## src/rtl/rom_pkg.sv

```systemverilog
// Shared defaults and FSM state encoding for the sequential ROM reader.
package rom_pkg;
  localparam int ROM_WIDTH = 8;
  localparam int ROM_DEPTH = 4;

  typedef enum logic [1:0] {
    IDLE = 2'd0,
    RUN  = 2'd1,
    DONE = 2'd2
  } state_t;
endpackage

```

## src/rtl/rom_out_reg.sv

```systemverilog
// Output word register with valid/ready handshake; load and accept may coincide.
module rom_out_reg #(
  parameter int WIDTH = rom_pkg::ROM_WIDTH
) (
  input  logic             clk,
  input  logic             rst,
  input  logic             capture,
  input  logic [WIDTH-1:0] d,
  input  logic             out_ready,
  output logic [WIDTH-1:0] out_data,
  output logic             out_valid,
  output logic             accept,
  output logic             can_load
);
  assign accept   = out_valid && out_ready;
  // Register is free when empty or being drained this cycle, so stalls never bubble.
  assign can_load = !out_valid || out_ready;

  always_ff @(posedge clk or posedge rst) begin
    if (rst) begin
      out_data  <= '0;
      out_valid <= 1'b0;
    end else if (capture) begin
      out_data  <= d;
      out_valid <= 1'b1;
    end else if (accept) begin
      out_valid <= 1'b0;
    end
  end
endmodule

```

## src/rtl/rom_seq_reader.sv

```systemverilog
// Burst reader: walks an external combinational ROM from start_addr for len words.
module rom_seq_reader
  import rom_pkg::*;
#(
  parameter int WIDTH = ROM_WIDTH,
  parameter int DEPTH = ROM_DEPTH
) (
  input  logic             clk,
  input  logic             rst,
  input  logic             start,
  input  logic [DEPTH-1:0] start_addr,
  input  logic [DEPTH:0]   len,
  output logic [DEPTH-1:0] a,
  input  logic [WIDTH-1:0] q,
  output logic [WIDTH-1:0] out_data,
  output logic             out_valid,
  input  logic             out_ready,
  output logic             busy,
  output logic             done
);
  localparam int CW = DEPTH + 1;
  localparam logic [CW-1:0] MAX_LEN = CW'(2 ** DEPTH);

  state_t        state, state_nx;
  logic [CW-1:0] len_q, iss_cnt, acc_cnt, acc_nx;
  logic          cap, acc, can_load;

  assign cap    = (state == RUN) && (iss_cnt < len_q) && can_load;
  // Completion looks at the count including this cycle's accept so done follows the last word.
  assign acc_nx = acc_cnt + CW'(acc);
  assign busy   = (state != IDLE);
  assign done   = (state == DONE);

  always_comb begin
    state_nx = state;
    case (state)
      IDLE:    if (start) state_nx = RUN;
      RUN:     if (acc_nx == len_q) state_nx = DONE;
      DONE:    state_nx = IDLE;
      default: state_nx = IDLE;
    endcase
  end

  always_ff @(posedge clk or posedge rst) begin
    if (rst) begin
      state   <= IDLE;
      a       <= '0;
      len_q   <= '0;
      iss_cnt <= '0;
      acc_cnt <= '0;
    end else begin
      state <= state_nx;
      if (state == IDLE && start) begin
        a       <= start_addr;
        len_q   <= (len > MAX_LEN) ? MAX_LEN : len;
        iss_cnt <= '0;
        acc_cnt <= '0;
      end else begin
        if (cap) begin
          a       <= a + DEPTH'(1);
          iss_cnt <= iss_cnt + CW'(1);
        end
        if (acc) acc_cnt <= acc_nx;
      end
    end
  end

  rom_out_reg #(.WIDTH(WIDTH)) u_out (
    .clk      (clk),
    .rst      (rst),
    .capture  (cap),
    .d        (q),
    .out_ready(out_ready),
    .out_data (out_data),
    .out_valid(out_valid),
    .accept   (acc),
    .can_load (can_load)
  );
endmodule

```

## config.mk

```make
export PLATFORM = ihp-sg13g2
export DESIGN_NAME = rom_seq_reader
export DESIGN_NICKNAME = d
export VERILOG_FILES = /design/src/rtl/rom_pkg.sv /design/src/rtl/rom_out_reg.sv /design/src/rtl/rom_seq_reader.sv
export SDC_FILE = /design/constraint.sdc
export NUM_CORES = 1
export LEC_CHECK = 0
export BUFFER_PORTS_ARGS = -buffer_cell sg13g2_buf_2
export CORE_MARGIN = 24
export CORE_UTILIZATION = 55
export DETAILED_ROUTE_END_ITERATION = 10
export GPL_ROUTABILITY_DRIVEN = 0
export PLACE_DENSITY_LB_ADDON = 0.25
export SYNTH_ARGS = -nofsm -noshare
export SYNTH_HDL_FRONTEND = slang
export SYNTH_SLANG_ARGS = --single-unit
export TNS_END_PERCENT = 20
```

## constraint.sdc

```tcl
create_clock -name clk -period 1.6 [get_ports clk]
set_input_delay 0.24 -clock clk [delete_from_list [all_inputs] [get_ports clk]]
set_output_delay 0.24 -clock clk [all_outputs]
set_load 0.02 [all_outputs]
```

After elaboration in Yosys (flattened, before gate mapping)
Cells that the tools add are included.

storage, ports and cells
  flip-flop bits (word level) = 30
  bits in latches = 0
  memory bits (writable) = 0
  ROM bits = 0
  input bits = 21
  memories = 0

cells by class
  add/sub/neg operators = 3
  $mul = 0
  div/mod/pow operators = 0
  $lt $le $gt $ge = 2
  equal/unequal tests = 5
  shift operators = 0
  multiplexer cells = 12
  bitwise logic cells = 0
  reductions and logical operators = 12

operator list
  kind                                                   number
  2-to-1 mux 5 bit                                       5
  2-to-1 mux 4 bit                                       2
  nonzero test 2 bit                                     4
  adder 5 x 1 -> 5 bit                                   1
  adder 5 x 1 -> 5 bit (second input constant)           1
  == test 5 bit                                          1
  greater-than comparator 5 bit (second input constant)  1
  < comparator 5 bit                                     1
  adder 4 x 1 -> 4 bit (second input constant)           1
  logical AND 1 bit                                      4
  2-to-1 mux 2 bit                                       2
  one-hot mux 2 bit (2 select lines)                     1
  == test 2 x 1 -> 1 bit (second input constant)         1
  == test 2 bit (second input constant)                  1
  logical NOT 2 bit                                      1
  2-to-1 mux 1 bit                                       2
  != test 2 x 1 -> 1 bit (second input constant)         1
  != test 2 bit (second input constant)                  1
  AND reduction 2 bit                                    1
  logical NOT 1 bit                                      1
  logical OR 1 bit                                       1

Logic depth before layout (Yosys ltp)
Gate-level depths: netlist (run 1).

  depth after elaboration = 5
  mapped depth = 6
  depth with buffers taken out = 5

By module
Synthesis (run 1) repeated with hierarchy kept, for this count alone.

unflattened totals
  cell total of the unflattened synthesis = 149
  area total of the unflattened synthesis = 2768.7 µm²

modules (own cells, without submodules)
  module          instances  cells an instance  area each (µm²)  sequential area each (µm²)
  rom_seq_reader  1          127                2104.6           1028.8
  rom_out_reg     1          22                 664.1            440.9

Least setup slack after synthesis (run 1)
No wires, ideal clock.

  path type = register to register
  start = register len_q[3]
  end = register a[1]
  data arrival time = 0.893 ns
  path slack = 0.578 ns
  cell stages (with the launch flop) = 7
  buffers on the path = 1
  clock period less this slack = 1.022 ns
  path through = dfrbpq_1 > nor2b_2 > o21ai_1 > a221oi_1 > buf_2 > a221oi_1 > nor3_1

on the way
  cells in the longest elaborated chain, start to end = 4

RTL lines
  what                            RTL line              text
  start, declared                 rom_seq_reader.sv:25  logic [CW-1:0] len_q, iss_cnt, acc_cnt, acc_nx;
  start signal, assigned          rom_seq_reader.sv:55  len_q <= (len > MAX_LEN) ? MAX_LEN : len;
  < comparator 5 bit              rom_seq_reader.sv:28  assign cap = (state == RUN) && (iss_cnt < len_q) && can_load;
  logical AND 1 bit (2 in a row)  rom_seq_reader.sv:28
  nonzero test 2 bit (no line)    -
  end signal, assigned            rom_seq_reader.sv:54  a <= start_addr;
  end signal, assigned            rom_seq_reader.sv:60  a <= a + DEPTH'(1);
  end, declared                   rom_seq_reader.sv:13  output logic [DEPTH-1:0] a,

No other way between the ends.
A chain may end at the register's enable or synchronous reset.

Worst setup path after layout (run 1)
  start = register len_q[3]
  end = register u_out.out_data[7]

on the way
  cells in the longest elaborated chain, start to end = 3

RTL lines
  what                            RTL line              text
  < comparator 5 bit              rom_seq_reader.sv:28
  logical AND 1 bit (2 in a row)  rom_seq_reader.sv:28
  end signal, assigned            rom_out_reg.sv:21     out_data <= '0;
  end signal, assigned            rom_out_reg.sv:24     out_data <= d;
  end, declared                   rom_out_reg.sv:10     output logic [WIDTH-1:0] out_data,

No other way between the ends.

==> results.toml, run 1 <==
[run_status]
status = "finished clean"

[route]
drt_iter0_drc = 91
wl_um = 5310
via_per_inst = 6.22
ant_nets = 0
drt_first_pass_iters = 4
drc = 0
wl_per_cell_um = 26.2
num_vias = 1262

[die]
rows = 17
tap_cells = 0
core_area_um2 = 4500
dieWidth_um = 118
start_util = 0.605
die_area_um2 = 14000
die_h_um = 118
io_pins = 36

[placed_design]
portBuffers = 35
place_hpwl_um = 4240
place_inst = 192
post_dp_cell_area_um2 = 3090

[critical_path]
startpoint = "len_q[3]$_DFFE_PP0P_"
worstSetupPathType = "register to register"
r2r_start = "len_q[3]$_DFFE_PP0P_"
worst_setup_path_end_kind = "register"
cp-start-kind = "register"
required_ns = 1.70
arrival_ns = 1.48
crit_fanout = 8

[final_layout]
finalInstanceArea_um2 = 3230
nets = 224
seqCellArea_um2 = 1470
drive_gt1_frac = 0.236
multiInputGateArea_um2 = 1190
area_growth_pct = 18.7
diodes = 0
nFillCells = 199
instances_no_fill = 203

[clock_network]
cts_tree = "built"
path_clk_slew_ns = 0.04
postCtsHoldBufs = 0
clock-sinks = 30
cts_buffers = 9
htree_levels = 3
cts_root_buffer = "buf_4"
cts_setup_buffers = 0
clk_path_buf_depth = 2
cts.repair.resized = 0
clock_latency_ns = 0.22

[power_and_ir_drop]
p_sw_frac = 0.296
p_clk_frac = 0.124
vdd_drop_max_mv = 9.05
p_int_mw = 2.25
p_seq_frac = 0.513
leakage_nw = 102
p_switching_uw = 942
power_density_nw_per_um2 = 986
comb_power_share = 0.364

[global_routing]
grt_start_max_net_pins = 9
antenna_found_initial = 0
grt_pass1_vias = 1255
grt_pass1_wl_um = 8420
overflow = 0
track_usage = 0.0562

[timing]
fin_crit_ns = 1.38
maxSlewViolCount = 0
max_freq_mhz = 724
rsz0062_at_grt = "no"
setup_violations = 0
min_period_over_period = 0.863
slew_headroom = 0.838
whs_ns = 0.192
hold_violations = 0
worst_pin_slew_ns = 0.407
setup_tns_ns = 0
drv_fanout = 0
fin_worst_skew_ns = 0.00661

[yosys]
ys_ff_latch = 30
syn_area_per_cell_um2 = 17.9
synth_cell_types = 28
ys_seq_area_frac = 0.540
synth_fp_nets = 173
yosysWarnings = 1
synth_most_common_cell = "dfrbpq_1"
synth_common_cells = "dfrbpq_1 (30), nand2_1 (14), o21ai_1 (12)"
yosys.area.top_type = "dfrbpq_1"
synthTopCellsByArea = "dfrbpq_1 (54%), mux2_1 (6.0%), xnor2_1 (5.3%), o21ai_1 (4.0%), nand2_1 (3.7%)"
synth.top_cell.area_share = 0.540
netlist_instances = 152
ys.flop_type = "dfrbpq_1"
synth_area_um2 = 2720

[worst_hold_path]
hold_class = "input pin to register"
min_from = "start_addr[0]"

[flow_run]
maxCapViolations = 0
[cell usage in the layout, fill, tap and decap left out, types with 9 or more instances in the layout]
cell type / n
buf_4: 9
dfrbpq_1: 30
nor2_1: 11
and2_1: 9
buf_2: 36
nand2_1: 14
o21ai_1: 12
mux2_1: 9
nand2b_1: 10
xnor2_1: 10
[power by group through the flow]
stage          Clock [mW]  Sequential (mW)  Combinational [mW]
2_1_floorplan           0             1.69               0.719
3_3_place_gp            0             1.63                1.11
3_5_place_dp            0             1.65                1.16
4_1_cts             0.394             1.64                1.17
5_1_grt             0.431             1.67                1.27
6_report            0.394             1.63                1.16
[stage by stage]
| stage | worst slack [ns] | total power, mW | utilization |
|---|---|---|---|
| final | 0.219 | 3.19 | 0.718 |
| after detailed placement | 0.236 | 2.81 | 0.687 |
| after global routing | 0.0872 | 3.37 | 0.718 |
| after CTS | 0.223 | 3.20 | 0.718 |
| after global placement | 0.309 | 2.74 | 0.687 |
| after floorplan | 0.578 | 2.41 | - |
[layer usage]
layer   global-route usage  up-vias  wire (um)
Metal1                   -      646          -
Metal2               0.147      570       2790
Metal3              0.0845       40       2390
Metal4             0.00134        6        127
Metal5                   0        -          6
[path summary, 6_finish.rpt]
| path | depth (start not counted) | slack (ns) | end |
|---|---|---|---|
| min in group asynchronous | 2 | 0.35 | iss_cnt[3]$_DFFE_PP0P_ |
| worst max register to register | 5 | 0.22 | u_out.out_data[7]$_DFFE_PP0P_ |
| max in group asynchronous | 3 | 0.96 | u_out.out_data[6]$_DFFE_PP0P_ |
| worst max-delay path | 5 | 0.22 | u_out.out_data[7]$_DFFE_PP0P_ |
| worst min register to register | 1 | 0.32 | u_out.out_data[6]$_DFFE_PP0P_ |
| worst min-delay path | 3 | 0.19 | a[0]$_DFFE_PP0P_ |
[state kept, by name, summed over array words and instances, names as in the netlist]
name / flops
u_out.out_valid: 1
len_q: 5
iss_cnt: 5
acc_cnt: 5
a: 4
u_out.out_data: 8
state: 2
[final cells by class]
class,instances,share of cell area
flip-flops and latches,30,0.455
multi-input cells,113,0.369
inverters,5,0.00842
repair buffers,44,0.124
clock inverters,2,0.00337
clock buffers,9,0.0404
[logic make-up after synthesis]
family,share of synthesized area
AOI/OAI and AO/OA,0.0939
xor gates and xnor gates,0.0586
buffers and inverters,0.0220
and+or+nand+nor,0.226
muxes,0.0600
DFF,0.540
[critical path, cell delays in order (launching register included)]
cell and delay [ns]:
dfrbpq_1 0.21, nor2b_2 0.13, o21ai_1 0.09, a221oi_1 0.38
buf_2 0.25, mux2_1 0.19
Note: power is estimated with default switching activity, not from simulation.
==> run 2: changes to the inputs <==
Settings changed: CELL_PAD_IN_SITES_DETAIL_PLACEMENT set to 0, CELL_PAD_IN_SITES_GLOBAL_PLACEMENT set to 1, CORE_UTILIZATION 55 to 30.
==> run 2 against run 1 <==
First-iteration DRC count shrank 25%. Global-route usage is 1.4 points lower. Register-to-register slack is essentially flat. Sequential power barely moved. Die area up 47%. Clock skew is 0.0039 ns lower. Clock-buffer cell count unchanged. Clock power shrank 1%. Design area fell by 0.11%.
==> results.toml, run 2 (same netlist as run 1, synthesis figures left out) <==
[timing]
whs_ns = 0.181
fin_crit_ns = 1.37
setup_tns_ns = 0
min_period_over_period = 0.858
max_freq_mhz = 728
fin_worst_skew_ns = 0.00270
worst_pin_slew_ns = 0.233
setup_violations = 0
maxSlewViolCount = 0
rsz0062_at_grt = "no"
slew_headroom = 0.907
hold_violations = 0
drv_fanout = 0

[clock_network]
cts_buffers = 9
clk_path_buf_depth = 2
clock_latency_ns = 0.22
cts_root_buffer = "buf_4"
path_clk_slew_ns = 0.04
cts_setup_buffers = 0
cts_tree = "built"
htree_levels = 3
postCtsHoldBufs = 0
cts.repair.resized = 0
clock-sinks = 30

[critical_path]
required_ns = 1.69
max_stage_delay_ns = 0.22
arrival_ns = 1.47
worst_setup_path_end_kind = "register"
worstSetupPathType = "register to register"
cp-start-kind = "register"
crit_buf_inv = 2
path_cells = "nor2b_2 -> o21ai_1 -> a221oi_1 -> buf_1 -> buf_1 -> a221oi_1 -> nor3_1"
crit_family = "compound AO/OA/AOI/OAI gates"
crit_fanout = 7
slowest_stage = "dfrbpq_1"

[final_layout]
multiInputGateArea_um2 = 1190
largest_reg_flops = 8
drive_gt1_frac = 0.224
seqCellArea_um2 = 1470
nFillCells = 574
nets = 226
diodes = 0
area_growth_pct = 18.6
regMostFlops = "u_out.out_data"
mostFrequentLayoutCells = "buf_2 (35), dfrbpq_1 (30), nand2_1 (14)"
layout_commonest_cell = "buf_2"

[global_routing]
grt_pass1_vias = 1335
overflow = 0
track_usage = 0.0418
grt_pass1_wl_um = 8850
antenna_found_initial = 0
grt_start_max_net_pins = 9

[die]
io_pins = 36
rows = 24
die_h_um = 143
start_util = 0.316
die_area_um2 = 20500
core_area_um2 = 8620
tap_cells = 0
dieWidth_um = 143

[power_and_ir_drop]
p_total_mw = 3.13
vdd_drop_max_mv = 4.71
comb_power_share = 0.355
p_clk_frac = 0.124
p_sw_frac = 0.294
p_int_mw = 2.21
leakage_nw = 347
power_density_nw_per_um2 = 970
p_seq_frac = 0.521
p_switching_uw = 922

[route]
wl_per_cell_um = 27.4
ant_nets = 0
drt_first_pass_iters = 4
drc = 0
via_per_inst = 6.09
drt_iter0_drc = 68
wl_um = 5620
num_vias = 1249

[worst_hold_path]
hold_class = "input pin to register"

[placed_design]
portBuffers = 35
place_hpwl_um = 4390

[run_status]
status = "finished clean"

[flow_run]
maxCapViolations = 0
[run 2: cell types whose count changed in the layout (fill, tap and decap cells not counted), sizes merged]
cell	previous run	this run
buf	53	55
[run 2: worst reg2reg max path: cells and delay by family, from the launching register on]
kind | cells | stage delay, ns
AO/OA/AOI/OAI | 3 | 0.41
buffers and inverters | 2 | 0.34
AND/OR/NAND/NOR | 2 | 0.26
flip-flops | 1 | 0.22
[run 2: area by class of cell]
type | count | share of cell area
multi-input cells | 113 | 0.370
repair buffers | 46 | 0.123
inverters | 5 | 0.00843
clock buffers | 9 | 0.0404
flip-flops and latches | 30 | 0.455
clock inverters | 2 | 0.00337
[run 2: path summary, 6_finish.rpt]
kind,startpoint,endpoint,slack (ns),depth (start not counted)
worst max-delay path,len_q[3]$_DFFE_PP0P_,a[1]$_DFFE_PP0P_,0.23,7
worst max register to register,len_q[3]$_DFFE_PP0P_,a[1]$_DFFE_PP0P_,0.23,7
min in group asynchronous,rst,state[1]$_DFFE_PP0P_,0.33,2
worst min-delay path,start_addr[0],a[0]$_DFFE_PP0P_,0.18,3
worst min register to register,u_out.out_data[6]$_DFFE_PP0P_,u_out.out_data[6]$_DFFE_PP0P_,0.32,1
max in group asynchronous,rst,acc_cnt[3]$_DFFE_PP0P_,0.99,3
[run 2: metal layers]
metal / vias up / wire [um] / global-route usage
Metal5: - / 14 / 0
Metal4: 2 / 78 / 0
Metal3: 16 / 2710 / 0.0663
Metal2: 583 / 2810 / 0.105
Metal1: 648 / - / -
[run 2: through the flow]
| stage | setup WS (ns) | area (um^2) | std cells | utilization |
|---|---|---|---|---|
| 3_5_place_dp | 0.216 | 3090 | 194 | 0.358 |
| 5_1_grt | 0.0556 | 3230 | 205 | 0.375 |
| 2_1_floorplan | 0.578 | 2720 | 152 | - |
| 3_3_place_gp | 0.304 | 3090 | 194 | 0.358 |
| 6_report | 0.227 | 3230 | 205 | 0.375 |
| 4_1_cts | 0.193 | 3230 | 205 | 0.375 |
[run 2: power groups by stage]
stage               sequential, mW  clock, mW  combinational (mW)
finish                        1.63      0.390                1.11
global route                  1.67      0.447                1.24
CTS                           1.64      0.402                1.14
detailed placement            1.64          0                1.13
global placement              1.64          0                1.11
floorplan                     1.69          0               0.719
==> run 3: changes to the inputs <==
Clock period 1.6 ns to 1.7 ns, I/O delays scaled along.
==> run 3 against run 2 <==
Clock power decreased by 7.2%. Sequential share of layout area about the same. Routed wire length decreased by 4.2%. First-iteration DRC count increased by 41%. Critical path depth decreased by 2. Global-route usage decreased by 0.26 points. Combinational power decreased by 6%. Power decreased by 6.3%. Hold slack improved by 0.0058 ns. Clock-buffer cell count unchanged. Non-clock buffer count decreased by 1. Cell count decreased by 0.49%. Highest routed layer is now Metal4.
==> results.toml, run 3 (same netlist as run 1, synthesis figures left out) <==
[run_status]
status = "finished clean"

[global_routing]
grt_pass1_vias = 1299
antenna_found_initial = 0
top_usage_layer = "Metal2"
grt_pass1_wl_um = 8340
grt_use_metal2 = 0.0944
grt_start_max_net_pins = 9
use_metal4 = 0
track_usage = 0.0391
grtUsagemetal3 = 0.0653
overflow = 0

[timing]
setup_tns_ns = 0
rsz0062_at_grt = "no"
fin_worst_skew_ns = 0.00546
hold_violations = 0
slew_headroom = 0.896
worst_pin_slew_ns = 0.260
fin_crit_ns = 1.32
min_period_over_period = 0.776
setup_violations = 0
drv_fanout = 0
maxSlewViolCount = 0
max_freq_mhz = 758

[die]
io_pins = 36
dieWidth_um = 143
tap_cells = 0
die_h_um = 143
rows = 24
die_area_um2 = 20500
start_util = 0.316
core_area_um2 = 8620

[clock_network]
cts_tree = "built"
cts_setup_buffers = 0
clock_latency_ns = 0.22
postCtsHoldBufs = 0
cts_buffers = 9
clock-sinks = 30
cts.repair.resized = 0
path_clk_slew_ns = 0.04
clk_path_buf_depth = 2
cts_root_buffer = "buf_4"
htree_levels = 3

[critical_path]
startpoint = "len_q[3]$_DFFE_PP0P_"
crit_fanout = 8
arrival_ns = 1.42
cp-start-kind = "register"
r2r_start = "len_q[3]$_DFFE_PP0P_"
worstSetupPathType = "register to register"
required_ns = 1.80
worst_setup_path_end_kind = "register"

[power_and_ir_drop]
vdd_drop_max_mv = 6.28
power_density_nw_per_um2 = 909
leakage_nw = 350

[worst_hold_path]
hold_class = "input pin to register"
min_from = "start_addr[0]"

[route]
ant_nets = 0
via_per_inst = 5.90
wl_per_cell_um = 26.4
drt_iter0_drc = 96
drc = 0
num_vias = 1204
drt_first_pass_iters = 4
wl_um = 5380

[final_layout]
nFillCells = 557
mostFrequentLayoutCells = "buf_2 (36), dfrbpq_1 (30), nand2_1 (14)"
diodes = 0
largest_reg_flops = 8
area_growth_pct = 18.7
layout_commonest_cell = "buf_2"
nets = 225
finalInstanceArea_um2 = 3230
drive_gt1_frac = 0.235
regMostFlops = "u_out.out_data"
final_core_util = 0.375

[placed_design]
place_hpwl_um = 4210
portBuffers = 35
post_dp_cell_area_um2 = 3090

[flow_run]
maxCapViolations = 0
run 3: changes by cell type in the layout (fill, tap and decap cells not counted), sizes merged:
| cell | previous run | this run |
|---|---|---|
| buf | 55 | 54 |
run 3: routing by layer:
metal	routed length, um	up-vias
Metal4	42	0
Metal1	-	648
Metal5	0	-
Metal3	2620	14
Metal2	2720	542
run 3: critical path, cell delays in order, from the launching register on:
cell	delay [ns]
dfrbpq_1	0.22
nor2b_2	0.13
o21ai_1	0.09
a221oi_1	0.27
buf_1	0.28
mux2_1	0.22
run 3: final timing paths:
path / end / slack [ns] / depth (start not counted)
worst max-delay path: u_out.out_data[5]$_DFFE_PP0P_ / 0.38 / 5
worst min-delay path: a[0]$_DFFE_PP0P_ / 0.19 / 3
worst max register to register: u_out.out_data[5]$_DFFE_PP0P_ / 0.38 / 5
worst min register to register: u_out.out_data[3]$_DFFE_PP0P_ / 0.32 / 1
max in group asynchronous: iss_cnt[1]$_DFFE_PP0P_ / 0.89 / 4
min in group asynchronous: u_out.out_data[4]$_DFFE_PP0P_ / 0.39 / 2
run 3: final cells by class:
type,count,area (um^2),share of cell area
Timing Repair Buffer,45,399,0.124
Inverter,5,27.2,0.00842
Clock inverter,2,10.9,0.00337
Sequential cell,30,1470,0.455
Multi-Input combinational cell,113,1190,0.369
Clock buffer,9,131,0.0404
run 3: power breakdown:
group / internal [mW] / total (mW) / switching (mW)
sequential: 1.37 / 1.53 / 0.161
combinational: 0.517 / 1.04 / 0.524
clock: 0.196 / 0.362 / 0.165
total: 2.09 / 2.94 / 0.850
run 3: per-stage QoR:
step           worst slack [ns]  std cells  hold WS [ns]  total power [mW]
3_5_place_dp              0.366        193         0.309              2.60
6_report                  0.381        204         0.187              2.94
5_1_grt                   0.278        204         0.173              3.13
4_1_cts                   0.351        204         0.177              2.98
3_3_place_gp              0.444        193         0.308              2.58
2_1_floorplan             0.678        152         0.280              2.26
